<file path="src/rtl/mse_pkg.sv">
// mse_pkg: width helpers and the result-entry type shared by
// the windowed mean-square-error engine and its result FIFO.
package mse_pkg;

  // Widest fields a result entry can carry: up to 65536
  // channels and DATA_W up to 32.
  localparam int MAX_CH_W = 16;
  localparam int MAX_SQ_W = 63;

  function automatic int ch_w(input int nch);
    return (nch > 1) ? $clog2(nch) : 1;
  endfunction

  function automatic int sq_w(input int data_w);
    return 2 * data_w - 1;
  endfunction

  function automatic int acc_w(
    input int data_w,
    input int win_log2
  );
    return 2 * data_w - 1 + win_log2;
  endfunction

  typedef struct packed {
    logic [MAX_CH_W-1:0] ch;
    logic [MAX_SQ_W-1:0] mse;
    logic [MAX_SQ_W-1:0] peak;
  } mse_res_t;

endpackage

</file>
<file path="src/rtl/mse_result_fifo.sv">
// mse_result_fifo: synchronous FIFO for window results.
// Ports: clk, reset (sync, active-high); push/push_data write
// side; pop/head read side (head reads 0 while empty);
// empty, full and free (free-slot count) status.
module mse_result_fifo
  import mse_pkg::*;
#(
  parameter int DEPTH = 4,
  parameter int WIDTH = 8
) (
  input  logic                         clk,
  input  logic                         reset,
  input  logic                         push,
  input  logic [WIDTH-1:0]             push_data,
  input  logic                         pop,
  output logic [WIDTH-1:0]             head,
  output logic                         empty,
  output logic                         full,
  output logic [$clog2(DEPTH+1)-1:0]   free
);

  localparam int PTR_W = (DEPTH > 1) ? $clog2(DEPTH) : 1;
  localparam int CNT_W = $clog2(DEPTH + 1);

  logic [WIDTH-1:0] mem [DEPTH];
  logic [PTR_W-1:0] wr_ptr;
  logic [PTR_W-1:0] rd_ptr;
  logic [CNT_W-1:0] count;
  logic             do_push;
  logic             do_pop;

  function automatic logic [PTR_W-1:0] bump(
    input logic [PTR_W-1:0] p
  );
    return (p == PTR_W'(DEPTH - 1)) ? '0 : p + PTR_W'(1);
  endfunction

  assign empty   = (count == '0);
  assign full    = (count == CNT_W'(DEPTH));
  assign free    = CNT_W'(DEPTH) - count;
  assign do_push = push && !full;
  assign do_pop  = pop && !empty;

  // Head is masked while empty so the outputs read zero after
  // reset without clearing the storage array.
  assign head = empty ? '0 : mem[rd_ptr];

  always_ff @(posedge clk) begin
    if (do_push) begin
      mem[wr_ptr] <= push_data;
    end
  end

  always_ff @(posedge clk) begin
    if (reset) begin
      wr_ptr <= '0;
      rd_ptr <= '0;
      count  <= '0;
    end else begin
      if (do_push) begin
        wr_ptr <= bump(wr_ptr);
      end
      if (do_pop) begin
        rd_ptr <= bump(rd_ptr);
      end
      case ({do_push, do_pop})
        2'b10:   count <= count + CNT_W'(1);
        2'b01:   count <= count - CNT_W'(1);
        default: count <= count;
      endcase
    end
  end

endmodule

</file>
<file path="src/rtl/mse_window_accum.sv">
// mse_window_accum: per-channel windowed mean-square-error engine.
// Squares signed error samples (S1), accumulates each channel over
// 2^WIN_LOG2 samples (S2) and pushes {ch, mse, peak} to a FIFO.
// Ports: clk, reset (sync, active-high), clear; in_valid/in_ready/
// in_ch/in_err sample input; out_valid/out_ready/out_ch/out_mse/
// out_peak result output.
// Build option: define MSE_PEAK_EN to track the per-window peak
// square; otherwise out_peak is tied to 0.
module mse_window_accum
  import mse_pkg::*;
#(
  parameter  int DATA_W    = 18,
  parameter  int NCH       = 4,
  parameter  int WIN_LOG2  = 10,
  parameter  int RES_DEPTH = 4,
  localparam int CH_W      = ch_w(NCH),
  localparam int SQ_W      = sq_w(DATA_W),
  localparam int ACC_W     = acc_w(DATA_W, WIN_LOG2)
) (
  input  logic                     clk,
  input  logic                     reset,
  input  logic                     clear,
  input  logic                     in_valid,
  output logic                     in_ready,
  input  logic [CH_W-1:0]          in_ch,
  input  logic signed [DATA_W-1:0] in_err,
  output logic                     out_valid,
  input  logic                     out_ready,
  output logic [CH_W-1:0]          out_ch,
  output logic [SQ_W-1:0]          out_mse,
  output logic [SQ_W-1:0]          out_peak
);

  localparam int CNT_W  = (WIN_LOG2 > 0) ? WIN_LOG2 : 1;
  localparam int FREE_W = $clog2(RES_DEPTH + 1);
  localparam logic [CNT_W-1:0] CNT_LAST =
    CNT_W'((64'd1 << WIN_LOG2) - 64'd1);
`ifdef MSE_PEAK_EN
  localparam int E_W = CH_W + 2 * SQ_W;
`else
  localparam int E_W = CH_W + SQ_W;
`endif

  logic                     accept;
  logic                     ch_ok;
  logic signed [2*DATA_W-1:0] prod;

  logic                     s1_valid;
  logic [CH_W-1:0]          s1_ch;
  logic [SQ_W-1:0]          s1_sq;

  logic [ACC_W-1:0]         acc [NCH];
  logic [CNT_W-1:0]         cnt [NCH];
  logic [ACC_W-1:0]         acc_sum;
  logic [SQ_W-1:0]          mse_val;
  logic                     win_done;
  logic                     s2_go;

  logic                     push;
  logic [E_W-1:0]           push_data;
  logic [E_W-1:0]           head;
  logic                     fifo_empty;
  logic                     fifo_full;
  logic [FREE_W-1:0]        free;
  mse_res_t                 pop_res;
  logic                     unused_bits;

  // Two slots stay reserved for the samples that may be in flight
  // in S1 and S2, so a push never meets a full FIFO.
  assign in_ready = !clear && (free > FREE_W'(2));
  assign accept   = in_valid && in_ready;
  assign ch_ok    = int'(in_ch) < NCH;
  assign prod     = in_err * in_err;

  always_ff @(posedge clk) begin
    if (reset) begin
      s1_valid <= 1'b0;
      s1_ch    <= '0;
      s1_sq    <= '0;
    end else begin
      // Out-of-range channels are accepted but never enter S2.
      s1_valid <= accept && ch_ok;
      if (accept) begin
        s1_ch <= in_ch;
        s1_sq <= prod[SQ_W-1:0];
      end
    end
  end

  // S2 reads the channel state written on the previous edge, so
  // same-channel samples back to back need no forwarding.
  assign s2_go    = s1_valid && !clear;
  assign acc_sum  = acc[s1_ch] + ACC_W'(s1_sq);
  assign win_done = (cnt[s1_ch] == CNT_LAST);
  assign mse_val  = SQ_W'(acc_sum >> WIN_LOG2);
  assign push     = s2_go && win_done;

  always_ff @(posedge clk) begin
    if (reset || clear) begin
      for (int i = 0; i < NCH; i++) begin
        acc[i] <= '0;
        cnt[i] <= '0;
      end
    end else if (s1_valid) begin
      if (win_done) begin
        acc[s1_ch] <= '0;
        cnt[s1_ch] <= '0;
      end else begin
        acc[s1_ch] <= acc_sum;
        cnt[s1_ch] <= cnt[s1_ch] + CNT_W'(1);
      end
    end
  end

`ifdef MSE_PEAK_EN
  logic [SQ_W-1:0] peak [NCH];
  logic [SQ_W-1:0] peak_new;

  assign peak_new =
    (s1_sq > peak[s1_ch]) ? s1_sq : peak[s1_ch];

  always_ff @(posedge clk) begin
    if (reset || clear) begin
      for (int i = 0; i < NCH; i++) begin
        peak[i] <= '0;
      end
    end else if (s1_valid) begin
      peak[s1_ch] <= win_done ? '0 : peak_new;
    end
  end

  assign push_data = {s1_ch, mse_val, peak_new};
`else
  assign push_data = {s1_ch, mse_val};
`endif

  mse_result_fifo #(
    .DEPTH (RES_DEPTH),
    .WIDTH (E_W)
  ) u_fifo (
    .clk       (clk),
    .reset     (reset),
    .push      (push),
    .push_data (push_data),
    .pop       (out_ready),
    .head      (head),
    .empty     (fifo_empty),
    .full      (fifo_full),
    .free      (free)
  );

  always_comb begin
    pop_res      = '0;
    pop_res.ch   = MAX_CH_W'(head[E_W-1 -: CH_W]);
    pop_res.mse  = MAX_SQ_W'(head[E_W-CH_W-1 -: SQ_W]);
`ifdef MSE_PEAK_EN
    pop_res.peak = MAX_SQ_W'(head[SQ_W-1:0]);
`endif
  end

  assign out_valid = !fifo_empty;
  assign out_ch    = pop_res.ch[CH_W-1:0];
  assign out_mse   = pop_res.mse[SQ_W-1:0];
`ifdef MSE_PEAK_EN
  assign out_peak  = pop_res.peak[SQ_W-1:0];
`else
  assign out_peak  = '0;
`endif

  assign unused_bits = ^{pop_res, fifo_full, prod[2*DATA_W-1]};

endmodule

</file>
<file path="config.mk">
export PLATFORM = asap7
export DESIGN_NAME = mse_window_accum
export DESIGN_NICKNAME = d
export VERILOG_FILES = /design/src/rtl/mse_pkg.sv /design/src/rtl/mse_result_fifo.sv /design/src/rtl/mse_window_accum.sv
export SDC_FILE = /design/constraint.sdc
export NUM_CORES = 1
export LEC_CHECK = 0
export BUFFER_PORTS_ARGS = -buffer_cell BUFx4_ASAP7_75t_R
export CAP_MARGIN = 40
export CORE_ASPECT_RATIO = 1.1
export CORE_UTILIZATION = 50
export CORNER = WC
export DETAILED_ROUTE_END_ITERATION = 12
export PLACE_DENSITY = 0.71
export SLEW_MARGIN = 20
export SYNTH_ARGS = -nofsm -noshare
export SYNTH_HDL_FRONTEND = slang
export SYNTH_SLANG_ARGS = --single-unit
</file>
<file path="constraint.sdc">
# times in ps, capacitances in fF
create_clock -name clk -period 1900 [get_ports clk]
set_input_delay 380 -clock clk [delete_from_list [all_inputs] [get_ports clk]]
set_output_delay 380 -clock clk [all_outputs]
set_load 10 [all_outputs]
</file>
==> flow_metrics.py, run 1 <==
metrics = {
    "status": {
        "status": "completed",
    },
    "routing": {
        "routed_via_density": 7.63,
        "postRouteAntennaNets": 0,
        "avgRoutedWirePerCell_um": 2.28,
        "drt_pre_antenna_iters": 4,
        "first_iter_violations": 812,
        "dr_total_vias": 30900,
        "routed_wl_mm": 9.24,
        "drt_drc_violations_left": 0,
    },
    "timing": {
        "timing_max_transition_violations_final": 0,
        "setup_viol_count_final": 0,
        "unrepaired_setup_endpoints_after_global_routing": "false",
        "fin_tns_setup_ps": 0,
        "clock.fmax_ghz": 0.610,
        "finalHoldViolations": 0,
        "worst_slew_margin_rel_pct": 24.6,
        "timing.final.crit_period_ps": 1640,
        "worst_pin_slew_ps": 241,
        "finClkSkew_ps": 14.8,
        "final_critical_path_setup_slack_ps": 260,
        "post-route-period-util_pct": 86.3,
    },
    "worst_setup_path": {
        "cp.required_ps": 2005,
        "worst_ep_arrival_time_ps": 1745,
        "cp_cell_sequence": "BUFx4 -> AND2x2 -> FAx1 -> INVx1 -> FAx1 -> XOR2x2 -> FAx1 -> INVx1 -> FAx1 -> INVx1 -> FAx1 -> XNOR2x2 -> AOI211x1 -> AO21x1 -> AOI21x1 -> AO211x2 -> AO21x1 -> MAJx2 -> MAJx2 -> MAJx2 -> MAJx2 -> XNOR2x2 -> OA211x2",
        "crit_path_frequent_cell": "FAx1_ASAP7_75t_R",
        "timing.setup.critical_path_class": "primary input to register",
        "endpoint_kind": "register",
        "slowest_delay_ps": 168,
        "critical_path_s_slowest_cell": "FAx1_ASAP7_75t_R",
        "path_delay_family": "adder cells",
        "cp_num_buf_inv": 4,
        "critical_path_maximum_fanout": 22,
        "critPathLaunchType": "primary input",
    },
    "synth": {
        "average_size_of_a_mapped_cell_um2": 0.121,
        "synth-seq-area-share_pct": 25.6,
        "ys.warnings.count": 1,
        "synth-seq-cells": 416,
        "ys_dominant_reg_cell": "DFFHQNx1_ASAP7_75t_R",
        "synth.largest_area_cell": "DFFHQNx1_ASAP7_75t_R",
        "synthesis.instances": 3912,
        "synth-async-reset-ratio_pct": 0,
        "synth_cell_types": 45,
        "synth.cell_area_um2": 473,
        "synth_largest_type_area_fraction_pct": 25.6,
        "synth.area.top_cells": "DFFHQNx1_ASAP7_75t_R (26%), FAx1_ASAP7_75t_R (8.6%), XNOR2x2_ASAP7_75t_R (8.1%), NAND2x1_ASAP7_75t_R (6.4%), INVx1_ASAP7_75t_R (5.2%)",
    },
    "clock_tree": {
        "cts_tree": "built",
        "clkSlewWorstSetupHoldPaths_ps": 26,
        "worst_skew_pair.late_latency_ps": 135,
        "clock_buffers_created_by_tritoncts": 22,
        "numClockSinks": 416,
        "cts_repair_resize_count": 0,
        "ctsHtreeMaxLevel": 1,
        "cts_setup_buffers": 0,
        "clock_tree.buffer_depth": 3,
        "cts.hold.buffers_added": 0,
        "root_buffer": "BUFx8_ASAP7_75t_R",
    },
    "cells_and_area": {
        "n_antenna_cell": 0,
        "synthesis_to_finish_area_growth_pct": 1.22,
        "fillerInstances": 4864,
        "drive_gt1_share_pct": 35.1,
        "final_net_count": 3963,
    },
    "job": {
        "max_cap_viol_count": 0,
    },
    "placed_design": {
        "finalWeightedCongestion": 0.568,
        "dpl.hpwl_mm": 6.64,
        "count_of_input_and_output_buffers": 63,
        "post-place-ws_ps": 113,
    },
    "die": {
        "die_w_um": 31.3,
        "initial_utilization_pct": 50.3,
        "num_rows": 119,
        "ioPinCount": 99,
        "fp.coreArea_um2": 940,
        "die_y_um": 34.3,
        "dieArea_um2": 1070,
    },
    "power": {
        "worst_ir_drop_vdd_v": 0.00314,
        "power.density_nw_per_um2": 3220,
        "leakage_nw": 5910,
    },
    "min_path": {
        "hold_class": "register to register",
    },
    "grt": {
        "globalRouteOverflowTotal": 0,
        "grt_pass1_wl_mm": 14.5,
        "track_usage_pct": 10.2,
        "grt_pass1_vias": 28100,
        "largest_net_degree_at_the_start_of_global_routing": 85,
    },
}
cell usage in the layout, fill, tap and decap left out, types with 154 or more instances in the layout:
cell and count:
INVx1_ASAP7_75t_R 558, DFFHQNx1_ASAP7_75t_R 413, NAND2x1_ASAP7_75t_R 345, XNOR2x2_ASAP7_75t_R 239, AND2x2_ASAP7_75t_R 230, OA211x2_ASAP7_75t_R 200
FAx1_ASAP7_75t_R 200, AO21x1_ASAP7_75t_R 173, OA21x2_ASAP7_75t_R 166, NOR2x1_ASAP7_75t_R 158, OR3x1_ASAP7_75t_R 154
flip-flops by register name (all words and copies together), names as in the netlist, named ones only:
register	count
s1_ch	2
u_fifo.mem	148
u_fifo.rd_ptr	2
acc	180
u_fifo.count	3
s1_valid	1
cnt	40
u_fifo.wr_ptr	2
s1_sq	34
stage by stage:
stage / hold WS [ps] / instances / cell area [µm²] / utilization [%] / power, mW
global route: 77.8 / 4052 / 479 / 50.9 / 1.61
global placement: 76.0 / 3997 / 467 / 49.7 / 1.40
floorplan: 73.9 / 3946 / 475 / - / 1.28
finish: 75.6 / 4052 / 479 / 50.9 / 1.54
CTS: 76.7 / 4042 / 477 / 50.8 / 1.55
detailed placement: 76.5 / 4002 / 468 / 49.7 / 1.40
worst register-to-register path, stage by stage (launching register included):
cell and delay (ps):
DFFHQNx3_ASAP7_75t_R 184, BUFx3_ASAP7_75t_R 143, NAND2x1_ASAP7_75t_R 43, OA211x2_ASAP7_75t_R 66
OR2x2_ASAP7_75t_R 46, XNOR2x2_ASAP7_75t_R 48, AND4x1_ASAP7_75t_R 59, OR2x2_ASAP7_75t_R 46
FAx1_ASAP7_75t_R 45, NAND2x1_ASAP7_75t_R 28, OA31x2_ASAP7_75t_R 45, AOI22x1_ASAP7_75t_R 30
OR4x1_ASAP7_75t_R 77, AO32x1_ASAP7_75t_R 61, OA211x2_ASAP7_75t_R 64, OA21x2_ASAP7_75t_R 61
OR3x1_ASAP7_75t_R 62, NOR2x1_ASAP7_75t_R 21, XNOR2x2_ASAP7_75t_R 70, AO32x1_ASAP7_75t_R 54
power by group:
| part | total (mW) | switching (mW) | internal, mW |
|---|---|---|---|
| Clock | 0.150 | 0.0704 | 0.0793 |
| Sequential | 0.223 | 0.00672 | 0.215 |
| Combinational | 1.17 | 0.576 | 0.590 |
| Total | 1.54 | 0.653 | 0.885 |
final timing paths:
kind	from	end	slack, ps	depth (start not counted)
max reg2reg	register	acc[2][40]$_SDFFCE_PN0P_	642	19
min reg2reg	acc[3][35]$_DFFE_PP_	acc[3][35]$_DFFE_PP_	76	1
min	acc[3][35]$_DFFE_PP_	acc[3][35]$_DFFE_PP_	76	1
max	in_err[2]	s1_sq[33]$_SDFFE_PP0P_	260	23
area by class of cell:
cell class                 instances  area [µm²]  area share [%]
multi-input combinational       2585         301            62.8
sequential                       416         121            25.3
inverter                         560        24.5            5.12
timing repair buffer             118        12.1            2.53
clock buffer                      34        9.04            1.89
tap                              298        8.69            1.81
tie                               35        1.53           0.320
clock inverter                     6       0.714           0.149
metal layers:
metal	track usage, %	part of all wire (%)	up-vias	wire length, µm
M7	0	0	-	0
M2	24.0	38	17600	3470
M3	22.7	53	1432	4920
M4	1.19	7.9	108	730
M6	0	0	0	0
M1	-	-	11700	-
M5	1.12	1.4	0	127
cell usage after synthesis (3+ instances only):
library cell / number
AOI21x1_ASAP7_75t_R: 35
OR2x2_ASAP7_75t_R: 98
INVx1_ASAP7_75t_R: 559
AND2x2_ASAP7_75t_R: 230
DFFHQNx1_ASAP7_75t_R: 416
AO221x1_ASAP7_75t_R: 10
AOI22x1_ASAP7_75t_R: 6
AOI211x1_ASAP7_75t_R: 7
AO22x1_ASAP7_75t_R: 6
BUFx2_ASAP7_75t_R: 323
AO31x2_ASAP7_75t_R: 16
OR4x1_ASAP7_75t_R: 7
MAJx2_ASAP7_75t_R: 103
AND4x1_ASAP7_75t_R: 20
NAND2x1_ASAP7_75t_R: 345
AOI221x1_ASAP7_75t_R: 4
FAx1_ASAP7_75t_R: 200
OA31x2_ASAP7_75t_R: 5
NOR2x1_ASAP7_75t_R: 158
AO21x1_ASAP7_75t_R: 173
AO32x1_ASAP7_75t_R: 57
OR3x1_ASAP7_75t_R: 154
BUFx4f_ASAP7_75t_R: 3
AND3x1_ASAP7_75t_R: 88
BUFx3_ASAP7_75t_R: 19
AO211x2_ASAP7_75t_R: 8
BUFx6f_ASAP7_75t_R: 4
OAI22x1_ASAP7_75t_R: 18
XNOR2x2_ASAP7_75t_R: 239
OA211x2_ASAP7_75t_R: 200
NOR3x1_ASAP7_75t_R: 3
XOR2x2_ASAP7_75t_R: 80
OA21x2_ASAP7_75t_R: 166
OAI21x1_ASAP7_75t_R: 136
kinds of logic (layout without fill, tap and decap cells):
logic type	count (synthesis)	count (layout)	synth area share [%]
flip-flops	416	416	25.6
adder cells (fa/ha/maj)	303	303	11.5
XOR/XNOR	320	320	10.8
other	1	35	0.00924
AO/OA/AOI/OAI	852	852	20.5
buffers and inverters	910	718	10.8
AND/OR/NAND/NOR	1110	1110	20.7
No activity file was read; power rests on OpenSTA's default activity.
==> run 2, diff against run 1 <==
--- a/config.mk
+++ b/config.mk
@@ -5,14 +5,13 @@
 export SDC_FILE = /design/constraint.sdc
 export NUM_CORES = 1
 export LEC_CHECK = 0
-export BUFFER_PORTS_ARGS = -buffer_cell BUFx4_ASAP7_75t_R
+export BUFFER_PORTS_ARGS = -buffer_cell BUFx2_ASAP7_75t_R
 export CAP_MARGIN = 40
 export CORE_ASPECT_RATIO = 1.1
-export CORE_UTILIZATION = 50
+export CORE_UTILIZATION = 35
 export CORNER = WC
 export DETAILED_ROUTE_END_ITERATION = 12
-export PLACE_DENSITY = 0.71
-export SLEW_MARGIN = 20
+export PLACE_DENSITY = 0.55
 export SYNTH_ARGS = -nofsm -noshare
 export SYNTH_HDL_FRONTEND = slang
 export SYNTH_SLANG_ARGS = --single-unit
==> run 2 against run 1 <==
  * Sequential share of layout area hardly changed
  * Non-clock buffer count is 7 higher
  * Fmax is 1.2% lower
  * Global-route usage is 2.2 points lower
  * Combinational power hardly changed
  * Sequential power hardly changed
  * Critical path type unchanged
  * Critical endpoint unchanged
==> flow_metrics.py, run 2 (synthesized netlist as in run 1, its figures left out) <==
metrics = {
    "timing": {
        "post-route-period-util_pct": 87.4,
        "final_critical_path_setup_slack_ps": 240,
        "worst_slew_margin_rel_pct": 19.4,
        "finClkSkew_ps": 16.6,
        "clock.fmax_ghz": 0.602,
        "unrepaired_setup_endpoints_after_global_routing": "false",
        "finalHoldViolations": 0,
        "timing.final.crit_period_ps": 1660,
        "setup_viol_count_final": 0,
        "timing_max_transition_violations_final": 0,
        "fin_tns_setup_ps": 0,
        "worst_pin_slew_ps": 258,
    },
    "power": {
        "worst_ir_drop_vdd_v": 0.00249,
        "leakage_nw": 5810,
        "power.density_nw_per_um2": 3290,
        "report.power.total_mw": 1.58,
    },
    "cells_and_area": {
        "biggestRegsByFlops": "acc x180, u_fifo.mem x148, cnt x40",
        "layout_commonest_cell": "INVx1_ASAP7_75t_R",
        "synthesis_to_finish_area_growth_pct": 1.32,
        "final_net_count": 3972,
        "fillerInstances": 6477,
        "most-common-layout-cells": "INVx1_ASAP7_75t_R (557), DFFHQNx1_ASAP7_75t_R (413), NAND2x1_ASAP7_75t_R (345)",
        "largest_register_ffs": 180,
        "post-route-cell-area_um2": 480,
        "n_antenna_cell": 0,
        "drive_gt1_share_pct": 35.3,
        "largest_register": "acc",
    },
    "worst_setup_path": {
        "worst_ep_arrival_time_ps": 1781,
        "slowest_delay_ps": 99,
        "timing.setup.critical_path_class": "primary input to register",
        "critical_path_s_slowest_cell": "FAx1_ASAP7_75t_R",
        "cp.required_ps": 2021,
        "critical_path_maximum_fanout": 14,
        "endpoint_kind": "register",
        "critPathLaunchType": "primary input",
    },
    "min_path": {
        "hold_class": "register to register",
    },
    "placed_design": {
        "post-place-ws_ps": 83.8,
        "count_of_input_and_output_buffers": 63,
        "detailed_place.area_um2": 469,
        "finalWeightedCongestion": 0.564,
        "dpl.hpwl_mm": 7.25,
    },
    "clock_tree": {
        "numClockSinks": 416,
        "root_buffer": "BUFx8_ASAP7_75t_R",
        "ctsHtreeMaxLevel": 1,
        "cts_tree": "built",
        "worst_skew_pair.late_latency_ps": 141,
        "cts.hold.buffers_added": 0,
        "cts_setup_buffers": 0,
        "cts_repair_resize_count": 0,
        "clkSlewWorstSetupHoldPaths_ps": 24,
        "clock_tree.buffer_depth": 3,
        "clock_buffers_created_by_tritoncts": 24,
    },
    "grt": {
        "globalRouteOverflowTotal": 0,
        "grt.m2_usage_pct": 20.1,
        "use_m4_pct": 0.786,
        "largest_net_degree_at_the_start_of_global_routing": 70,
        "grt_pass1_vias": 28100,
        "grt_pass1_wl_mm": 15.7,
        "busiest_layer": "M2",
        "grt.m3_usage_pct": 17.0,
        "track_usage_pct": 8.02,
    },
    "die": {
        "fp.coreArea_um2": 1340,
        "ioPinCount": 99,
        "dieArea_um2": 1500,
        "die_w_um": 37.1,
        "die_y_um": 40.6,
        "initial_utilization_pct": 35.3,
        "num_rows": 142,
    },
    "job": {
        "max_cap_viol_count": 0,
    },
    "routing": {
        "first_iter_violations": 682,
        "m2Wirelength_mm": 4.40,
        "avgRoutedWirePerCell_um": 2.47,
        "routed_via_density": 7.50,
        "wl_m3_mm": 5.11,
        "routed_wl_mm": 10.2,
        "dr_wl_m4_um": 563,
        "drt_drc_violations_left": 0,
        "drt_pre_antenna_iters": 4,
        "dr_total_vias": 30900,
        "postRouteAntennaNets": 0,
    },
    "status": {
        "status": "completed",
    },
}
run 2: cell count changes in the layout (fill, tap and decap cells not counted), sizes merged:
cell / previous run / this run
BUF: 152 / 166
CKINVDC: 1 / 0
INV: 565 / 563
run 2: cell type report:
cell class,count,area [µm²],share of cell area (%)
Tie cell,35,1.53,0.319
Inverter,560,24.5,5.12
Multi-Input combinational cell,2585,301,62.8
Clock buffer,41,10.6,2.22
Sequential cell,416,121,25.3
Timing Repair Buffer,125,9.78,2.04
Clock inverter,3,0.248,0.0517
Tap cell,356,10.4,2.16
run 2: worst paths after layout:
path | slack, ps | cells past startpoint | from | end
hold reg to reg | 77 | 1 | acc[3][31]$_DFFE_PP_ | acc[3][31]$_DFFE_PP_
hold / removal | 77 | 1 | acc[3][31]$_DFFE_PP_ | acc[3][31]$_DFFE_PP_
setup / recovery | 240 | 27 | in_err[0] | s1_sq[33]$_SDFFE_PP0P_
setup reg to reg | 678 | 18 | register | acc[2][40]$_SDFFCE_PN0P_
run 2: stage by stage:
| stage | hold WS, ps | std cells | utilization (%) |
|---|---|---|---|
| floorplan | 73.9 | 3946 | - |
| global route | 78.9 | 4121 | 35.7 |
| CTS | 76.7 | 4121 | 35.7 |
| finish | 76.6 | 4121 | 35.7 |
| global placement | 76.4 | 4077 | 34.9 |
| detailed placement | 76.6 | 4077 | 34.9 |
run 2: per-layer routing:
layer / part of all wire (%) / vias up
M1: - / 11800
M2: 43 / 17900
M3: 50 / 1151
M4: 5.5 / 104
M5: 1.0 / 0
M6: 0 / 0
M7: 0 / -
run 2: power by group:
part           internal [mW]  switching, mW  leakage (nW)
Sequential             0.215        0.00737          1130
Clock                 0.0920         0.0724           230
Combinational          0.589          0.596          4450
run 2: critical path, delay by kind of cell:
kind            cells  cell delay, ps
compound gates      6             271
xor+xnor            5             298
fa+ha+maj          10             554
buf+inv             4             195
simple gates        2              77
